File: src/rtl/fetch_pkg.sv
// Shared types and constants for the instruction-fetch front end.
// FETCH_PREDECODE_EN adds predecode flags to every buffered entry.
package fetch_pkg;

    localparam int          INSTR_W      = 32;
    localparam logic [31:0] RESET_PC_DEF = 32'h0000_0000;
    localparam int          DROP_W       = 8;

    localparam int          OP_HI     = 27;
    localparam int          OP_LO     = 26;
    localparam int          BR_HI     = 27;
    localparam int          BR_LO     = 25;
    localparam logic [1:0]  OP_MEM    = 2'b01;
    localparam logic [2:0]  OP_BRANCH = 3'b101;

    typedef struct packed {
        logic [INSTR_W-1:0] instr;
        logic [31:0]        pc;
`ifdef FETCH_PREDECODE_EN
        logic               is_branch;
        logic               is_mem;
`endif
    } fetch_entry_t;

    function automatic fetch_entry_t make_entry(input logic [INSTR_W-1:0] instr,
                                                input logic [31:0]        pc);
        fetch_entry_t e;
        e.instr = instr;
        e.pc    = pc;
`ifdef FETCH_PREDECODE_EN
        e.is_branch = (instr[BR_HI:BR_LO] == OP_BRANCH);
        e.is_mem    = (instr[OP_HI:OP_LO] == OP_MEM);
`endif
        return e;
    endfunction

endpackage

File: src/rtl/fetch_fifo.sv
// Purpose: small FIFO of fetch entries with synchronous flush; head reads as zero when empty.
// Latency: a pushed entry is visible at the head the cycle after the push.
// Backpressure: caller never pushes when full; a pop on an empty FIFO is ignored.
module fetch_fifo
    import fetch_pkg::*;
#(
    parameter  int DEPTH = 2,
    localparam int AW    = $clog2(DEPTH),
    localparam int CW    = AW + 1
) (
    input  logic          clk,
    input  logic          rst,
    input  logic          push,
    input  fetch_entry_t  push_dat,
    input  logic          pop,
    input  logic          flush,
    output fetch_entry_t  head_dat,
    output logic [CW-1:0] count,
    output logic          empty
);

    fetch_entry_t  mem_q [DEPTH];
    fetch_entry_t  mem_d [DEPTH];
    logic [AW-1:0] rd_ptr_q, rd_ptr_d;
    logic [AW-1:0] wr_ptr_q, wr_ptr_d;
    logic [CW-1:0] count_q, count_d;
    logic          do_pop;

    assign empty  = (count_q == '0);
    assign do_pop = pop && !empty;

    always_comb begin
        mem_d    = mem_q;
        rd_ptr_d = rd_ptr_q;
        wr_ptr_d = wr_ptr_q;
        count_d  = count_q;
        if (flush) begin
            rd_ptr_d = '0;
            wr_ptr_d = '0;
            count_d  = '0;
        end else begin
            if (push) begin
                mem_d[wr_ptr_q] = push_dat;
                wr_ptr_d        = wr_ptr_q + 1'b1;
            end
            if (do_pop) begin
                rd_ptr_d = rd_ptr_q + 1'b1;
            end
            count_d = count_q + CW'(push) - CW'(do_pop);
        end
    end

    always_ff @(posedge clk or negedge rst) begin
        if (!rst) begin
            for (int i = 0; i < DEPTH; i++) begin
                mem_q[i] <= '0;
            end
            rd_ptr_q <= '0;
            wr_ptr_q <= '0;
            count_q  <= '0;
        end else begin
            mem_q    <= mem_d;
            rd_ptr_q <= rd_ptr_d;
            wr_ptr_q <= wr_ptr_d;
            count_q  <= count_d;
        end
    end

    assign head_dat = empty ? '0 : mem_q[rd_ptr_q];
    assign count    = count_q;

endmodule

File: src/rtl/instr_fetch.sv
// Purpose: in-order instruction fetch into a DEPTH-entry buffer, redirected by branch_taken (FETCH_PREDECODE_EN adds is_branch/is_mem).
// Latency: an instruction is presented the cycle after its memory response; outputs are combinational from the buffer head.
// Backpressure: issue stops once buffered plus in-flight words reach DEPTH; the head holds while instr_ready is low.
module instr_fetch
    import fetch_pkg::*;
#(
    parameter  logic [31:0] RESET_PC = RESET_PC_DEF,
    parameter  int          DEPTH    = 2,
    localparam int          AW       = $clog2(DEPTH),
    localparam int          CW       = AW + 1
) (
    input  logic        clk,
    input  logic        rst,
    output logic        imem_req,
    output logic [31:0] imem_addr,
    input  logic        imem_rvalid,
    input  logic [31:0] imem_rdata,
    input  logic        branch_taken,
    input  logic [31:0] branch_target,
    output logic        instr_valid,
    input  logic        instr_ready,
    output logic [31:0] instr_out,
    output logic [31:0] instr_pc
`ifdef FETCH_PREDECODE_EN
    ,
    output logic        is_branch,
    output logic        is_mem
`endif
);

    localparam logic [CW:0] DEPTH_L = (CW+1)'(DEPTH);

    logic [31:0]       pc_q, pc_d;
    logic [CW-1:0]     inflight_q, inflight_d;
    logic [DROP_W-1:0] drop_q, drop_d;
    logic [31:0]       aq_q [DEPTH];
    logic [31:0]       aq_d [DEPTH];
    logic [AW-1:0]     aq_rd_q, aq_rd_d;
    logic [AW-1:0]     aq_wr_q, aq_wr_d;

    logic [CW-1:0]     fifo_count;
    logic              fifo_empty;
    fetch_entry_t      head;
    logic [CW:0]       occupancy;
    logic              issue;
    logic              keep;

    assign occupancy = {1'b0, fifo_count} + {1'b0, inflight_q};
    assign issue     = rst && !branch_taken && (occupancy < DEPTH_L);
    // Responses owed to requests cancelled by a redirect arrive first and are swallowed.
    assign keep      = imem_rvalid && (drop_q == '0) && !branch_taken;

    always_comb begin
        pc_d       = pc_q;
        inflight_d = inflight_q;
        drop_d     = drop_q;
        aq_d       = aq_q;
        aq_rd_d    = aq_rd_q;
        aq_wr_d    = aq_wr_q;
        if (branch_taken) begin
            pc_d       = branch_target & ~32'h3;
            inflight_d = '0;
            drop_d     = drop_q + DROP_W'(inflight_q) - DROP_W'(imem_rvalid);
            aq_rd_d    = '0;
            aq_wr_d    = '0;
        end else begin
            if (issue) begin
                pc_d          = pc_q + 32'd4;
                aq_d[aq_wr_q] = pc_q;
                aq_wr_d       = aq_wr_q + 1'b1;
            end
            if (imem_rvalid && (drop_q != '0)) begin
                drop_d = drop_q - 1'b1;
            end
            if (keep) begin
                aq_rd_d = aq_rd_q + 1'b1;
            end
            inflight_d = inflight_q + CW'(issue) - CW'(keep);
        end
    end

    always_ff @(posedge clk or negedge rst) begin
        if (!rst) begin
            pc_q       <= RESET_PC;
            inflight_q <= '0;
            drop_q     <= '0;
            for (int i = 0; i < DEPTH; i++) begin
                aq_q[i] <= '0;
            end
            aq_rd_q    <= '0;
            aq_wr_q    <= '0;
        end else begin
            pc_q       <= pc_d;
            inflight_q <= inflight_d;
            drop_q     <= drop_d;
            aq_q       <= aq_d;
            aq_rd_q    <= aq_rd_d;
            aq_wr_q    <= aq_wr_d;
        end
    end

    fetch_fifo #(.DEPTH(DEPTH)) u_fifo (
        .clk      (clk),
        .rst      (rst),
        .push     (keep),
        .push_dat (make_entry(imem_rdata, aq_q[aq_rd_q])),
        .pop      (instr_valid && instr_ready),
        .flush    (branch_taken),
        .head_dat (head),
        .count    (fifo_count),
        .empty    (fifo_empty)
    );

    assign imem_req    = issue;
    assign imem_addr   = pc_q;
    assign instr_valid = !fifo_empty;
    assign instr_out   = head.instr;
    assign instr_pc    = head.pc;
`ifdef FETCH_PREDECODE_EN
    assign is_branch   = head.is_branch;
    assign is_mem      = head.is_mem;
`endif

endmodule

File: config.mk
export PLATFORM = asap7
export DESIGN_NAME = instr_fetch
export DESIGN_NICKNAME = d
export VERILOG_FILES = /design/src/rtl/fetch_pkg.sv /design/src/rtl/fetch_fifo.sv /design/src/rtl/instr_fetch.sv
export SDC_FILE = /design/constraint.sdc
export NUM_CORES = 1
export LEC_CHECK = 0
export ABC_CLOCK_PERIOD_IN_PS = 960
export BUFFER_PORTS_ARGS = -buffer_cell BUFx2_ASAP7_75t_R
export CAP_MARGIN = 20
export CORE_ASPECT_RATIO = 0.75
export CORE_MARGIN = 0.5
export CORE_UTILIZATION = 37
export CORNER = TC
export CTS_CLUSTER_DIAMETER = 5
export CTS_CLUSTER_SIZE = 14
export DETAILED_ROUTE_END_ITERATION = 12
export GPL_TIMING_DRIVEN = 0
export HOLD_SLACK_MARGIN = 8.0
export PLACE_DENSITY = 0.66
export SETUP_SLACK_MARGIN = 20.0
export SYNTH_ARGS = -nofsm -noshare
export SYNTH_HDL_FRONTEND = slang
export SYNTH_HIERARCHICAL = 1
export SYNTH_MINIMUM_KEEP_SIZE = 0
export SYNTH_SLANG_ARGS = --single-unit
File: constraint.sdc
# times in ps, capacitances in fF
create_clock -name clk -period 960 [get_ports clk]
set_clock_uncertainty 20 [all_clocks]
set_input_delay 192 -clock clk [delete_from_list [all_inputs] [get_ports clk]]
set_output_delay 192 -clock clk [all_outputs]
set_load 5 [all_outputs]
* After elaboration in Yosys (flattened, before gate mapping) *
Cells that the tools add are included.

operators by class
  bitwise gates (word level) = 5
  add/sub/neg operators = 13
  order comparisons = 7
  multiplexer cells = 27
  reductions and logical operators = 20

operators by type and width
  cell                                                        count
  2-to-1 mux 64 bit                                           5
  2-to-1 mux 32 bit                                           6
  bitwise mux 128 bit                                         1
  bitwise mux 64 bit                                          1
  demux 64 bit (select 1 bit)                                 1
  adder 32 x 3 -> 32 bit, second input constant               1
  demux 32 bit (select 1 bit)                                 1
  2-to-1 mux 8 bit                                            2
  logical AND 1 bit                                           9
  adder 8 x 2 -> 8 bit                                        1
  >= comparator 2 bit, second input constant                  4
  logical NOT 8 bit                                           1
  2-to-1 mux 1 bit                                            8
  NOT 1 -> 2 bit                                              4
  nonzero test 2 bit                                          4
  nonzero test 8 bit                                          1
  subtractor 8 x 1 -> 8 bit                                   1
  subtractor 8 x 1 -> 8 bit, second input constant            1
  adder 1 bit, second input constant                          4
  adder 2 x 1 -> 2 bit                                        2
  less-than comparator 2 x 1 -> 1 bit, second input constant  2
  2-to-1 mux 2 bit                                            2
  AND reduction 2 bit                                         2
  subtractor 2 x 1 -> 2 bit                                   2
  other kinds (5)                                             6

storage, ports and cells
  word-level logic and storage cells = 86
  input port bits = 69
  flip-flop bits (word level) = 240

* Depth between registers and ports, before layout *
Gate-level depths: netlist (run 1).

  depth after elaboration = 6
  gate-level depth with buffers = 11

* By module *
The synthesis (run 1) kept the hierarchy.

by module, submodules not included
  module       cells an instance  area an instance (µm²)  instances
  fetch_fifo   656                97.044                  1
  instr_fetch  628                85.687                  1

* Least setup slack after synthesis (run 1) *
Ideal clock, no wire load.

  path type = input -> output
  start point = input branch_taken
  end point = output imem_req
  stages on the path = 6
  setup slack = 376.6 ps
  data arrival time = 371.4 ps
  data required time = 748.0 ps
  cells stage by stage = BUFx2 > OR2x2 > AO211x2 > INVx1 > BUFx2 > BUFx2

between the ends
  word-level cells in the longest chain between the ends = 3

RTL lines
  item                            RTL line           source
  from (decl)                     instr_fetch.sv:18  input logic branch_taken,
  logical NOT 1 bit               instr_fetch.sv:49  assign issue = rst && !branch_taken && (occupancy < DEPTH_L);
  logical AND 1 bit (2 in a row)  instr_fetch.sv:49
  to (decl)                       instr_fetch.sv:14  output logic imem_req,

No other way between the ends.

* Worst setup path after layout (run 1) *
  start point = input rst
  end point = output imem_req

between the ends
  word-level cells in the longest chain between the ends = 2

RTL lines
  item                            RTL line           source
  from (decl)                     instr_fetch.sv:13  input logic rst,
  logical AND 1 bit (2 in a row)  instr_fetch.sv:49

No other way between the ends.

==> results by group, run 1 <==
Cells and area
  – Total Nets Final: 1794
  – Leading cell type in the layout, fill and taps excluded: BUFx2_ASAP7_75t_R
  – Antenna Cells: 0
  – Area Growth Syn to Fin: 24.0%
  – Commonest cells after routing, fill and taps aside: BUFx2_ASAP7_75t_R (237), DFFASRHQNx1_ASAP7_75t_R (234), TIEHIx1_ASAP7_75t_R (234)
  – Fraction of final layout cells with drive strength greater than 1: 34.7%

Yosys
  – Primary flip-flop cell chosen by synthesis mapping: DFFASRHQNx1_ASAP7_75t_R
  – Fraction of the mapped netlist area in adder cells: 0.112%
  – Post-synthesis instance total: 1284
  – Avg Inst Size Synth: 0.142 um^2
  – Largest family of logic cells by synthesized area: compound AO/OA/AOI/OAI gates
  – Area share of xor/xnor cells in the synthesized design: 1.32%
  – Cell area after synthesis: 183 um^2
  – Number of distinct library cell variants in the gate-level netlist after synthesis: 40
  – Share of the yosys chip area belonging to registers: 48.5%
  – Count of state elements after synthesis: 234
  – Share of flip-flops with an asynchronous set or reset: 100%
  – Simple-gate share of the synthesized area: 18.8%
  – Number of warning messages in the yosys log: 33
  – Share of the synthesized area in compound gates (AO/OA/AOI/OAI): 22.4%

Floorplan
  – Placeable core region: 491 um^2
  – Die Outline Area: 540 um^2
  – Die height: 20.2 um
  – Chip width: 26.7 um
  – Initial core utilization: 37.2%
  – I/O pin count: 167
  – FP Rows: 71

Global routing
  – Number of global-route vias before repair: 12342
  – Largest net degree at the start of global routing: 96
  – Global-route wire length before repair: 6840 um
  – Total global-route track usage: 10.0%
  – Total overflow reported by the global router: 0

STA
  – Period minus WS final: 754 ps
  – Final worst-path cycle share: 78.6%
  – Final-report max-slew violation count: 0
  – Setup-failing EPs final: 0
  – Smallest hold slack: 49.8 ps
  – Final total negative setup slack: 0 ps
  – Number of failing hold endpoints at the final stage: 0
  – Transition at the pin with the smallest max-transition slack: 200 ps
  – Max transition margin: 37.5%
  – Maximum clock frequency: 1330 MHz
  – RSZ-0062 raised after global routing: false

Clocking
  – Number of buffers inserted during clock tree synthesis: 38
  – Number of buffers inserted by hold repair at cts: 0
  – Clock Sink Count: 234
  – Number of buffers between clock root and the deepest sink: 3
  – # Post-CTS Setup Buffers: 0
  – TritonCTS clock tree: done
  – Clock transition time at the flip-flop clock pins of the worst setup and hold paths: 9 ps
  – Library cell used as clock root buffer: BUFx8_ASAP7_75t_R
  – H-tree levels: 2
  – Resize count post-CTS: 0
  – Clock latency of the later-clocked register in the worst-skew pair: 90 ps

Detailed routing
  – Antenna violation net count after detailed routing: 0
  – Remaining routing DRC violations: 0
  – Via count of the routed design: 13922
  – Number of detailed-routing iterations run before antenna repair: 5
  – Wire per inst: 2.36 um
  – Routed wire length: 4550 um
  – Number of design-rule violations left by the first detailed-router iteration: 288
  – Via count normalized by instance count: 7.21

Setup path
  – Largest fanout on the critical path: 95
  – Data required, critical path: 748 ps
  – Startpoint type of the worst setup path: input port
  – Element type at the critical path end: primary output
  – CP arrival: 542 ps
  – Critical path start-end classification: in2out

Place
  – Total of buffers placed on input and output ports: 161
  – Global placer's final weighted congestion: 0.578
  – Post-detailed-placement half-perimeter wirelength: 3250 um

Power and ir drop
  – Static Leak: 193 nW
  – Peak supply drop: 1.53 mV
  – Total design power: 1.01 mW
  – Power density of the placed cells: 4480 nW/um^2

Min path
  – Hold crit path type: reg2reg

Job
  – Max Cap Viol: 0

Outcome
  – Result of the run: completed
flip-flops by register name, summed over array words and instances, names as in the netlist:
name	count
u_fifo/count	2
imem_addr	30
drop_q	8
aq_rd_q	1
inflight_q	2
u_fifo/rd_ptr_q	1
u_fifo/wr_ptr_q	1
aq_q	60
aq_wr_q	1
u_fifo/mem_q	128
worst max-delay path, cell delays in order:
cell and delay [ps]:
BUFx8_ASAP7_75t_R 31, BUFx24_ASAP7_75t_R 50, NAND2x1_ASAP7_75t_R 31, AO211x2_ASAP7_75t_R 48, INVx1_ASAP7_75t_R 25, BUFx2_ASAP7_75t_R 40, BUFx2_ASAP7_75t_R 42, BUFx2_ASAP7_75t_R 35
power by group:
| group | internal (mW) | total (mW) | switching [mW] |
|---|---|---|---|
| registers | 0.313 | 0.342 | 0.0290 |
| clock network | 0.313 | 0.469 | 0.156 |
| logic | 0.0995 | 0.204 | 0.104 |
cells by family (layout without fill, tap and decap cells):
logic type / Yosys count / after routing
simple gates: 384 / 384
compound gates: 395 / 395
flops: 234 / 234
xor+xnor: 15 / 15
buf+inv: 252 / 484
other cells: 3 / 240
fa+ha+maj: 1 / 1
through the flow:
stage          setup slack [ps]  instance area [um^2]  utilization, %  instances
2_1_floorplan               377                   193               -       1521
3_3_place_gp               -139                   210            42.8       1860
3_5_place_dp                240                   211            43.0       1862
4_1_cts                     240                   227            46.2       1931
5_1_grt                     184                   227            46.2       1931
6_report                    206                   227            46.2       1931
metal layers:
layer  global-route usage (%)  routed length [um]  vias up
M1                          -                   -     4914
M4                       2.77                 506      176
M2                       25.9                1810     7847
M3                       18.7                2100      985
M6                          0                   0        0
M7                          0                   0        -
M5                       2.13                 134        0
worst paths after layout:
kind                                       start               end  slack [ps]  depth (start not counted)
worst min register to register  u_fifo/mem_q[30]  u_fifo/mem_q[30]          50                          2
worst min-delay path            u_fifo/mem_q[30]  u_fifo/mem_q[30]          50                          2
min in group asynchronous                    rst      imem_addr[5]          82                          1
max in group asynchronous                    rst  u_fifo/mem_q[30]         686                          2
worst max-delay path                         rst          imem_req         206                          8
worst max register to register         drop_q[2]  u_fifo/mem_q[56]         522                         10
Yosys cell counts, types with 2 or more instances:
cell	instances	area, um^2
AND2x2_ASAP7_75t_R	18	1.57
AND3x1_ASAP7_75t_R	13	1.14
AND4x1_ASAP7_75t_R	8	0.816
AND5x1_ASAP7_75t_R	2	0.233
AO21x1_ASAP7_75t_R	114	9.97
AO221x1_ASAP7_75t_R	8	1.17
AO22x1_ASAP7_75t_R	5	0.656
AO32x1_ASAP7_75t_R	18	2.10
AOI21x1_ASAP7_75t_R	5	0.583
BUFx12f_ASAP7_75t_R	7	1.84
BUFx2_ASAP7_75t_R	73	5.32
BUFx3_ASAP7_75t_R	4	0.350
BUFx4f_ASAP7_75t_R	12	1.40
BUFx6f_ASAP7_75t_R	2	0.292
DFFASRHQNx1_ASAP7_75t_R	234	88.7
INVx1_ASAP7_75t_R	152	6.65
NAND2x1_ASAP7_75t_R	196	17.1
NOR2x1_ASAP7_75t_R	77	6.74
NOR3x1_ASAP7_75t_R	2	0.321
OA211x2_ASAP7_75t_R	69	8.05
OA21x2_ASAP7_75t_R	165	16.8
OAI21x1_ASAP7_75t_R	5	0.583
OR2x2_ASAP7_75t_R	6	0.525
OR3x1_ASAP7_75t_R	44	3.85
OR3x2_ASAP7_75t_R	2	0.204
OR4x1_ASAP7_75t_R	8	0.816
OR5x1_ASAP7_75t_R	8	0.933
TIEHIx1_ASAP7_75t_R	2	0.0875
XNOR2x2_ASAP7_75t_R	14	2.25
layout make-up:
cell class	instances	area (um^2)
buffer	98	9.20
clock buffer	52	14.1
clock inverter	17	1.59
fill	2514	264
inverter	154	6.78
multi-input combinational	795	77.9
sequential	234	88.7
tap	178	5.19
tie	240	10.5
timing repair buffer	163	12.7
Note: power is estimated with default switching activity, not from simulation.
==> run 2: changes to the inputs <==
- ABC_AREA: unset -> 1
- ABC_CLOCK_PERIOD_IN_PS: 960 -> 720
- clock period: 960 -> 720 ps (I/O delays scaled with it)
==> run 2 against run 1 <==
Effect of this change: die area increased by 3.3%; first-iteration DRC count increased by 9.0%; cell count decreased by 0.10%.
==> results by group, run 2 <==
Outcome
  – Result of the run: completed

STA
  – Final worst-path cycle share: 87.0%
  – Max transition margin: 51.6% (+14 points)
  – Smallest hold slack: 24.6 ps (-25.3 ps)
  – Period minus WS final: 626 ps
  – Setup-failing EPs final: 0 (unchanged)
  – Maximum clock frequency: 1600 MHz
  – Final total negative setup slack: 0 ps (unchanged)
  – Final-report max-slew violation count: 0 (unchanged)
  – RSZ-0062 raised after global routing: false
  – Number of failing hold endpoints at the final stage: 0 (unchanged)
  – Transition at the pin with the smallest max-transition slack: 155 ps (-45.1 ps)
  – Fin worst setup slack: 93.9 ps (-112 ps)

Global routing
  – Total global-route track usage: 9.40% (-0.64 points)
  – Number of global-route vias before repair: 11832 (-4.1%)
  – Global-route wire length before repair: 6690 um (-2.2%)
  – Total overflow reported by the global router: 0 (unchanged)
  – Largest net degree at the start of global routing: 101 (+5.2%)

Setup path
  – Register-to-Register Path Depth: 10 (unchanged)
  – CP arrival: 462 ps (-80 ps)
  – Most frequent CP cell: BUFx24_ASAP7_75t_R
  – Depth of the critical timing path with buffers and inverters included: 9 (+1)
  – Largest fanout on the critical path: 59 (-38%)
  – Startpoint type of the worst setup path: input port
  – Data required, critical path: 556 ps (-192 ps)
  – Cell with the largest stage delay on the worst path: AND4x2_ASAP7_75t_R
  – Element type at the critical path end: primary output
  – Longest individual stage delay on the worst path: 44 ps (-5 ps)
  – Cell-by-cell listing of the critical path: BUFx8 -> BUFx24 -> BUFx24 -> AND4x2 -> NAND2x2 -> BUFx6f -> INVx3 -> BUFx4f -> BUFx2
  – Worst path bufs/invs: 7 (+1)
  – Critical path start-end classification: in2out
  – Largest delay share family, worst path: buffers and inverters

Power and ir drop
  – Power density of the placed cells: 5650 nW/um^2 (+26%)
  – Peak supply drop: 2.31 mV (+51%)
  – Static Leak: 192 nW (-0.67%)
  – Total design power: 1.32 mW (+30%)

Yosys
  – Area fraction of the dominant cell type after synthesis: 46.9% (-1.6 points)
  – Number of distinct library cell variants in the gate-level netlist after synthesis: 40 (unchanged)
  – Cell area after synthesis: 189 um^2 (+3.5%)
  – Avg Inst Size Synth: 0.147 um^2 (+3.6%)
  – Share of flip-flops with an asynchronous set or reset: 100% (unchanged)
  – Cell taking the most area after synthesis: DFFASRHQNx1_ASAP7_75t_R
  – Share of the yosys chip area belonging to registers: 46.9% (-1.6 points)
  – Post-synthesis instance total: 1283 (-0.078%)
  – Number of warning messages in the yosys log: 33 (unchanged)
  – Area contributors post-synth: DFFASRHQNx1_ASAP7_75t_R (47%), NOR2x1_ASAP7_75t_R (12%), AO21x1_ASAP7_75t_R (9.1%)
  – Top cells by instance count after synthesis: NOR2x1_ASAP7_75t_R (259), DFFASRHQNx1_ASAP7_75t_R (234), AO21x1_ASAP7_75t_R (197)
  – Primary flip-flop cell chosen by synthesis mapping: DFFASRHQNx1_ASAP7_75t_R
  – Count of state elements after synthesis: 234 (unchanged)
  – Dominant cell by count in the synthesized netlist: NOR2x1_ASAP7_75t_R

Floorplan
  – FP Rows: 72 (+1.4%)
  – Die height: 20.6 um (+1.6%)
  – I/O pin count: 167 (unchanged)
  – Die Outline Area: 558 um^2 (+3.3%)
  – Initial core utilization: 37.4% (+0.13 points)
  – Placeable core region: 506 um^2 (+3.1%)
  – Chip width: 27.1 um (+1.7%)

Cells and area
  – Leading cell type in the layout, fill and taps excluded: NOR2x1_ASAP7_75t_R
  – Area Growth Syn to Fin: 23.4%
  – Flip-flop count of the largest register after layout: 128 (unchanged)
  – Register area: 88.7 um^2 (unchanged)
  – Total Nets Final: 1794 (unchanged)
  – Biggest register: u_fifo/mem_q
  – Cell area after layout: 233 um^2 (+2.9%)
  – Commonest cells after routing, fill and taps aside: NOR2x1_ASAP7_75t_R (259), DFFASRHQNx1_ASAP7_75t_R (234), TIEHIx1_ASAP7_75t_R (234)
  – Antenna Cells: 0 (unchanged)
  – Area of the multi-input gates: 84.9 um^2 (+9.0%)
  – Fraction of final layout cells with drive strength greater than 1: 28.1% (-6.6 points)
  – Number of fill cells: 2493 (-0.84%)

Clocking
  – Number of buffers inserted during clock tree synthesis: 31 (-18%)
  – Clock latency of the later-clocked register in the worst-skew pair: 101 ps (+12 ps)
  – Clock transition time at the flip-flop clock pins of the worst setup and hold paths: 13 ps (+3 ps)
  – Library cell used as clock root buffer: BUFx8_ASAP7_75t_R
  – Clock Sink Count: 234 (unchanged)
  – Number of buffers between clock root and the deepest sink: 3 (unchanged)
  – Resize count post-CTS: 0 (unchanged)
  – TritonCTS clock tree: done
  – H-tree levels: 1 (-1)

Job
  – Max Cap Viol: 0 (unchanged)

Place
  – Worst slack at placement: 50.5 ps (-189 ps)
  – Cell area after placement: 218 um^2 (+3.1%)
  – Global placer's final weighted congestion: 0.539 (-6.7%)
  – Post-detailed-placement half-perimeter wirelength: 3150 um (-3.0%)
  – Total of buffers placed on input and output ports: 162 (+0.62%)

Detailed routing
  – Via count of the routed design: 13272 (-4.7%)
  – Antenna violation net count after detailed routing: 0 (unchanged)
  – Wire per inst: 2.31 um (-2.0%)
  – Remaining routing DRC violations: 0 (unchanged)
  – Via count normalized by instance count: 6.88 (-4.6%)
  – Number of detailed-routing iterations run before antenna repair: 4 (-1)
  – Number of design-rule violations left by the first detailed-router iteration: 314 (+9.0%)
  – Routed wire length: 4460 um (-2.1%)

Min path
  – Hold crit path type: in2async
run 2: cell families (layout without fill, tap and decap cells):
logic type                 count (synthesis)  in the layout  synth area share, %
xor gates and xnor gates                  24             24                 2.04
AOI/OAI and AO/OA                        467            467                 25.3
DFF                                      234            234                 46.9
buffers and inverters                    195            423                 8.12
adders and majority gates                  1              1                0.108
and+or+nand+nor                          359            359                 17.4
other                                      3            240               0.0694
run 2: repair_timing:
action | CTS | global route
hold buffers | 0 | 0
hold endpoints to repair | 0 | 0
setup buffers | 0 | 3
setup endpoints to repair | 0 | 1
run 2: worst register-to-register path, stage delays in order, from the launching register on:
cell and delay [ps]:
DFFASRHQNx1_ASAP7_75t_R 81, NAND2x1_ASAP7_75t_R 35, NOR2x1_ASAP7_75t_R 23, NAND3x1_ASAP7_75t_R 41, NOR2x2_ASAP7_75t_R 29, BUFx6f_ASAP7_75t_R 29
AND3x4_ASAP7_75t_R 34, BUFx12f_ASAP7_75t_R 24, BUFx12f_ASAP7_75t_R 25, NOR2x1_ASAP7_75t_R 16, AO21x2_ASAP7_75t_R 18
run 2: power by group:
part / internal, mW / switching (mW)
Combinational: 0.144 / 0.174
Clock: 0.336 / 0.204
Sequential: 0.412 / 0.0475
Total: 0.892 / 0.426
run 2: final timing paths:
| path | startpoint | to | slack [ps] |
|---|---|---|---|
| setup / recovery | rst | imem_req | 94 |
| hold / removal | rst | u_fifo/mem_q[101] | 25 |
| setup reg to reg | drop_q[4] | u_fifo/mem_q[74] | 318 |
| max in group asynchronous | rst | imem_addr[20] | 495 |
| min in group clk | branch_target[11] | imem_addr[11] | 43 |
| hold reg to reg | drop_q[0] | drop_q[0] | 54 |
run 2: metal layers:
metal  track usage (%)  wire [um]  part of all wire [%]
M7                   0          0                     0
M6                   0          0                     0
M5                1.47        107                   2.4
M4                2.59        517                    12
M3                17.4       2020                    45
M2                24.9       1810                    41
run 2: per-stage QoR:
stage / utilization (%) / std cells
3_3_place_gp: 42.8 / 1863
6_report: 46.1 / 1929
4_1_cts: 45.8 / 1922
5_1_grt: 46.1 / 1929
3_5_place_dp: 43.0 / 1865
2_1_floorplan: - / 1520
run 2: cell type report:
type                            instances  share of cell area [%]
Sequential cell                       234                    38.0
Multi-Input combinational cell        851                    36.4
Timing Repair Buffer                  171                    6.14
Clock buffer                           39                    4.69
Buffer                                 89                    4.51
Tie cell                              240                    4.50
Tap cell                              181                    2.26
Inverter                              106                    2.07
Clock inverter                         18                    1.41
==> run 3: changes to the inputs <==
- PLACE_DENSITY: 0.66 -> unset
==> run 3 against run 2 <==
Effect of this change: clock power grew 4.6%; sequential power is essentially flat; critical path depth is the same; design area is essentially flat; clock-buffer cell count grew 3; total power grew 1.9%; die area is the same; first-iteration DRC count shrank 5.1%; combinational power is essentially flat.
==> results by group, run 3 (synthesis results as in run 2) <==
Cells and area
  – Register area: 88.7 um^2 (unchanged)
  – Number of fill cells: 2601 (+4.3%)
  – Area of the multi-input gates: 84.9 um^2 (unchanged)
  – Total Nets Final: 1799 (+0.28%)
  – Area Growth Syn to Fin: 23.3% (about the same)
  – Biggest register: u_fifo/mem_q
  – Leading cell type in the layout, fill and taps excluded: NOR2x1_ASAP7_75t_R
  – Antenna Cells: 0 (unchanged)
  – Fraction of final layout cells with drive strength greater than 1: 28.4% (+0.25 points)
  – Final Util: 46.1% (about the same)
  – Commonest cells after routing, fill and taps aside: NOR2x1_ASAP7_75t_R (259), DFFASRHQNx1_ASAP7_75t_R (234), TIEHIx1_ASAP7_75t_R (234)
  – Flip-flop count of the largest register after layout: 128 (unchanged)

Setup path
  – Longest individual stage delay on the worst path: 69 ps (+25 ps)
  – Cell-by-cell listing of the critical path: BUFx10 -> BUFx24 -> BUFx24 -> AND4x2 -> NAND2x2 -> BUFx6f -> INVx3 -> BUFx12f -> BUFx4f
  – Reg2Reg Capture Point: u_fifo/mem_q[37]
  – Largest delay share family, worst path: buffers and inverters
  – Most frequent CP cell: BUFx24_ASAP7_75t_R
  – Register-to-Register Path Depth: 10 (unchanged)
  – Largest fanout on the critical path: 93 (+58%)
  – Crit Reg-Reg Startpoint: drop_q[4]
  – Startpoint type of the worst setup path: input port
  – Worst path bufs/invs: 7 (unchanged)
  – Element type at the critical path end: primary output
  – Setup slack of the most critical reg-to-reg path: 324 ps (+6 ps)
  – Cell with the largest stage delay on the worst path: AND4x2_ASAP7_75t_R
  – CP arrival: 549 ps (+86 ps)
  – Data required, critical path: 556 ps (about the same)
  – Critical path start-end classification: in2out

Global routing
  – Total global-route track usage: 9.67% (+0.27 points)
  – Total overflow reported by the global router: 0 (unchanged)
  – Number of global-route vias before repair: 12329 (+4.2%)
  – Global-route wire length before repair: 6810 um (+1.8%)
  – Largest net degree at the start of global routing: 94 (-6.9%)

STA
  – Final worst-path cycle share: 99.0% (+12 points)
  – Final-report max-slew violation count: 0 (unchanged)
  – Transition at the pin with the smallest max-transition slack: 231 ps (+76.1 ps)
  – Fin worst setup slack: 7.45 ps (-86.4 ps)
  – Period minus WS final: 713 ps (+86.4 ps)
  – Setup-failing EPs final: 0 (unchanged)
  – Final total negative setup slack: 0 ps (unchanged)
  – Number of failing hold endpoints at the final stage: 0 (unchanged)
  – Max transition margin: 27.8% (-24 points)
  – Maximum clock frequency: 1400 MHz (-12%)
  – RSZ-0062 raised after global routing: false
  – Smallest hold slack: 33.5 ps (+8.90 ps)

Power and ir drop
  – Switching Fraction: 31.8% (-0.47 points)
  – Relative contribution of the clock network to total power: 42.1% (+1.1 points)
  – Total net switching power: 0.427 mW (+0.43%)
  – Combinational cell fraction of total power: 23.7% (-0.5 points)
  – Power density of the placed cells: 5760 nW/um^2 (+2.0%)
  – Reg power frac: 34.2% (-0.6 points)
  – Static Leak: 193 nW (+0.53%)
  – Peak supply drop: 1.85 mV (-20%)
  – Int Pwr: 0.915 mW (+2.6%)

Clocking
  – Library cell used as clock root buffer: BUFx8_ASAP7_75t_R
  – Clock transition time at the flip-flop clock pins of the worst setup and hold paths: 11 ps (-2 ps)
  – TritonCTS clock tree: done
  – Clock latency of the later-clocked register in the worst-skew pair: 89 ps (-12 ps)
  – H-tree levels: 2 (+1)
  – Clock Sink Count: 234 (unchanged)
  – Number of buffers inserted during clock tree synthesis: 35 (+13%)
  – Number of buffers between clock root and the deepest sink: 3 (unchanged)

Place
  – Post-detailed-placement half-perimeter wirelength: 3200 um (+1.3%)
  – Total of buffers placed on input and output ports: 162 (unchanged)
  – Worst slack at placement: 40.7 ps (-9.80 ps)
  – Global placer's final weighted congestion: 0.543 (+0.59%)

Detailed routing
  – Total M4 wirelength after detailed routing: 452 um (-13%)
  – Via count normalized by instance count: 6.92 (+0.53%)
  – Remaining routing DRC violations: 0 (unchanged)
  – Via count of the routed design: 13384 (+0.84%)
  – Antenna violation net count after detailed routing: 0 (unchanged)
  – Number of detailed-routing iterations run before antenna repair: 4 (unchanged)
  – Routed wire length: 4520 um (+1.4%)
  – Number of design-rule violations left by the first detailed-router iteration: 298 (-5.1%)
  – M2 WL: 1880 um (+4.1%)
  – Wire per inst: 2.34 um (+1.1%)
  – M3 wire length: 2080 um (+2.7%)

Floorplan
  – I/O pin count: 167 (unchanged)
  – Placeable core region: 506 um^2 (unchanged)
  – Die height: 20.6 um (unchanged)
  – Chip width: 27.1 um (unchanged)
  – FP Rows: 72 (unchanged)
  – Initial core utilization: 37.4% (unchanged)
  – Die Outline Area: 558 um^2 (unchanged)

Job
  – Max Cap Viol: 0 (unchanged)

Min path
  – Hold crit path type: in2async

Outcome
  – Result of the run: completed
run 3: power groups by stage:
stage / sequential (mW) / combinational, mW / clock [mW]
after detailed placement: 0.466 / 0.315 / 0
after global placement: 0.469 / 0.311 / 0
after global routing: 0.463 / 0.336 / 0.585
after CTS: 0.460 / 0.316 / 0.569
after floorplan: 0.461 / 0.265 / 0
final: 0.460 / 0.318 / 0.565
run 3: how the worst max path moves through the flow:
stage | from | endpoint | slack (ps) | depth (start not counted)
floorplan | branch_taken | imem_req | 253 | 7
global placement | rst | imem_req | -332 | 7
detailed placement | rst | imem_req | 41 | 9
CTS | rst | imem_req | 36 | 9
global route | rst | imem_req | 21 | 9
finish | rst | imem_req | 7 | 9
run 3: worst register-to-register path, stage delays in order, from the launching register on:
cell	delay, ps
DFFASRHQNx1_ASAP7_75t_R	79
NAND2x1_ASAP7_75t_R	34
NOR2x1_ASAP7_75t_R	23
NAND3x1_ASAP7_75t_R	41
NOR2x2_ASAP7_75t_R	29
BUFx6f_ASAP7_75t_R	29
AND3x4_ASAP7_75t_R	33
BUFx12f_ASAP7_75t_R	23
BUFx12f_ASAP7_75t_R	32
NOR2x1_ASAP7_75t_R	13
AO21x2_ASAP7_75t_R	17
run 3: final cells by class:
type                            instances  area share, %
Buffer                                 89           4.58
Tie cell                              240           4.50
Clock buffer                           42           5.07
Inverter                              106           2.07
Timing Repair Buffer                  172           6.02
Sequential cell                       234           38.1
Multi-Input combinational cell        851           36.4
Clock inverter                         20           1.03
Tap cell                              181           2.26
run 3: per-layer routing:
metal	track usage, %	share of wire (%)
M7	0	0
M6	0	0
M5	1.78	2.4
M4	2.37	10
M3	18.1	46
M2	25.4	42
run 3: stage by stage:
| stage | cell area, um^2 | total power [mW] | instances |
|---|---|---|---|
| after floorplan | 199 | 0.726 | 1520 |
| after global placement | 217 | 0.779 | 1863 |
| after detailed placement | 218 | 0.780 | 1865 |
| after CTS | 232 | 1.34 | 1927 |
| after global routing | 233 | 1.38 | 1935 |
| final | 233 | 1.34 | 1935 |
run 3: repair_timing:
action,CTS,global route
endpoints found under the hold margin,0,0
endpoints found under the setup margin,0,1
hold buffers,0,0
setup buffers,0,6
resized for setup,0,5
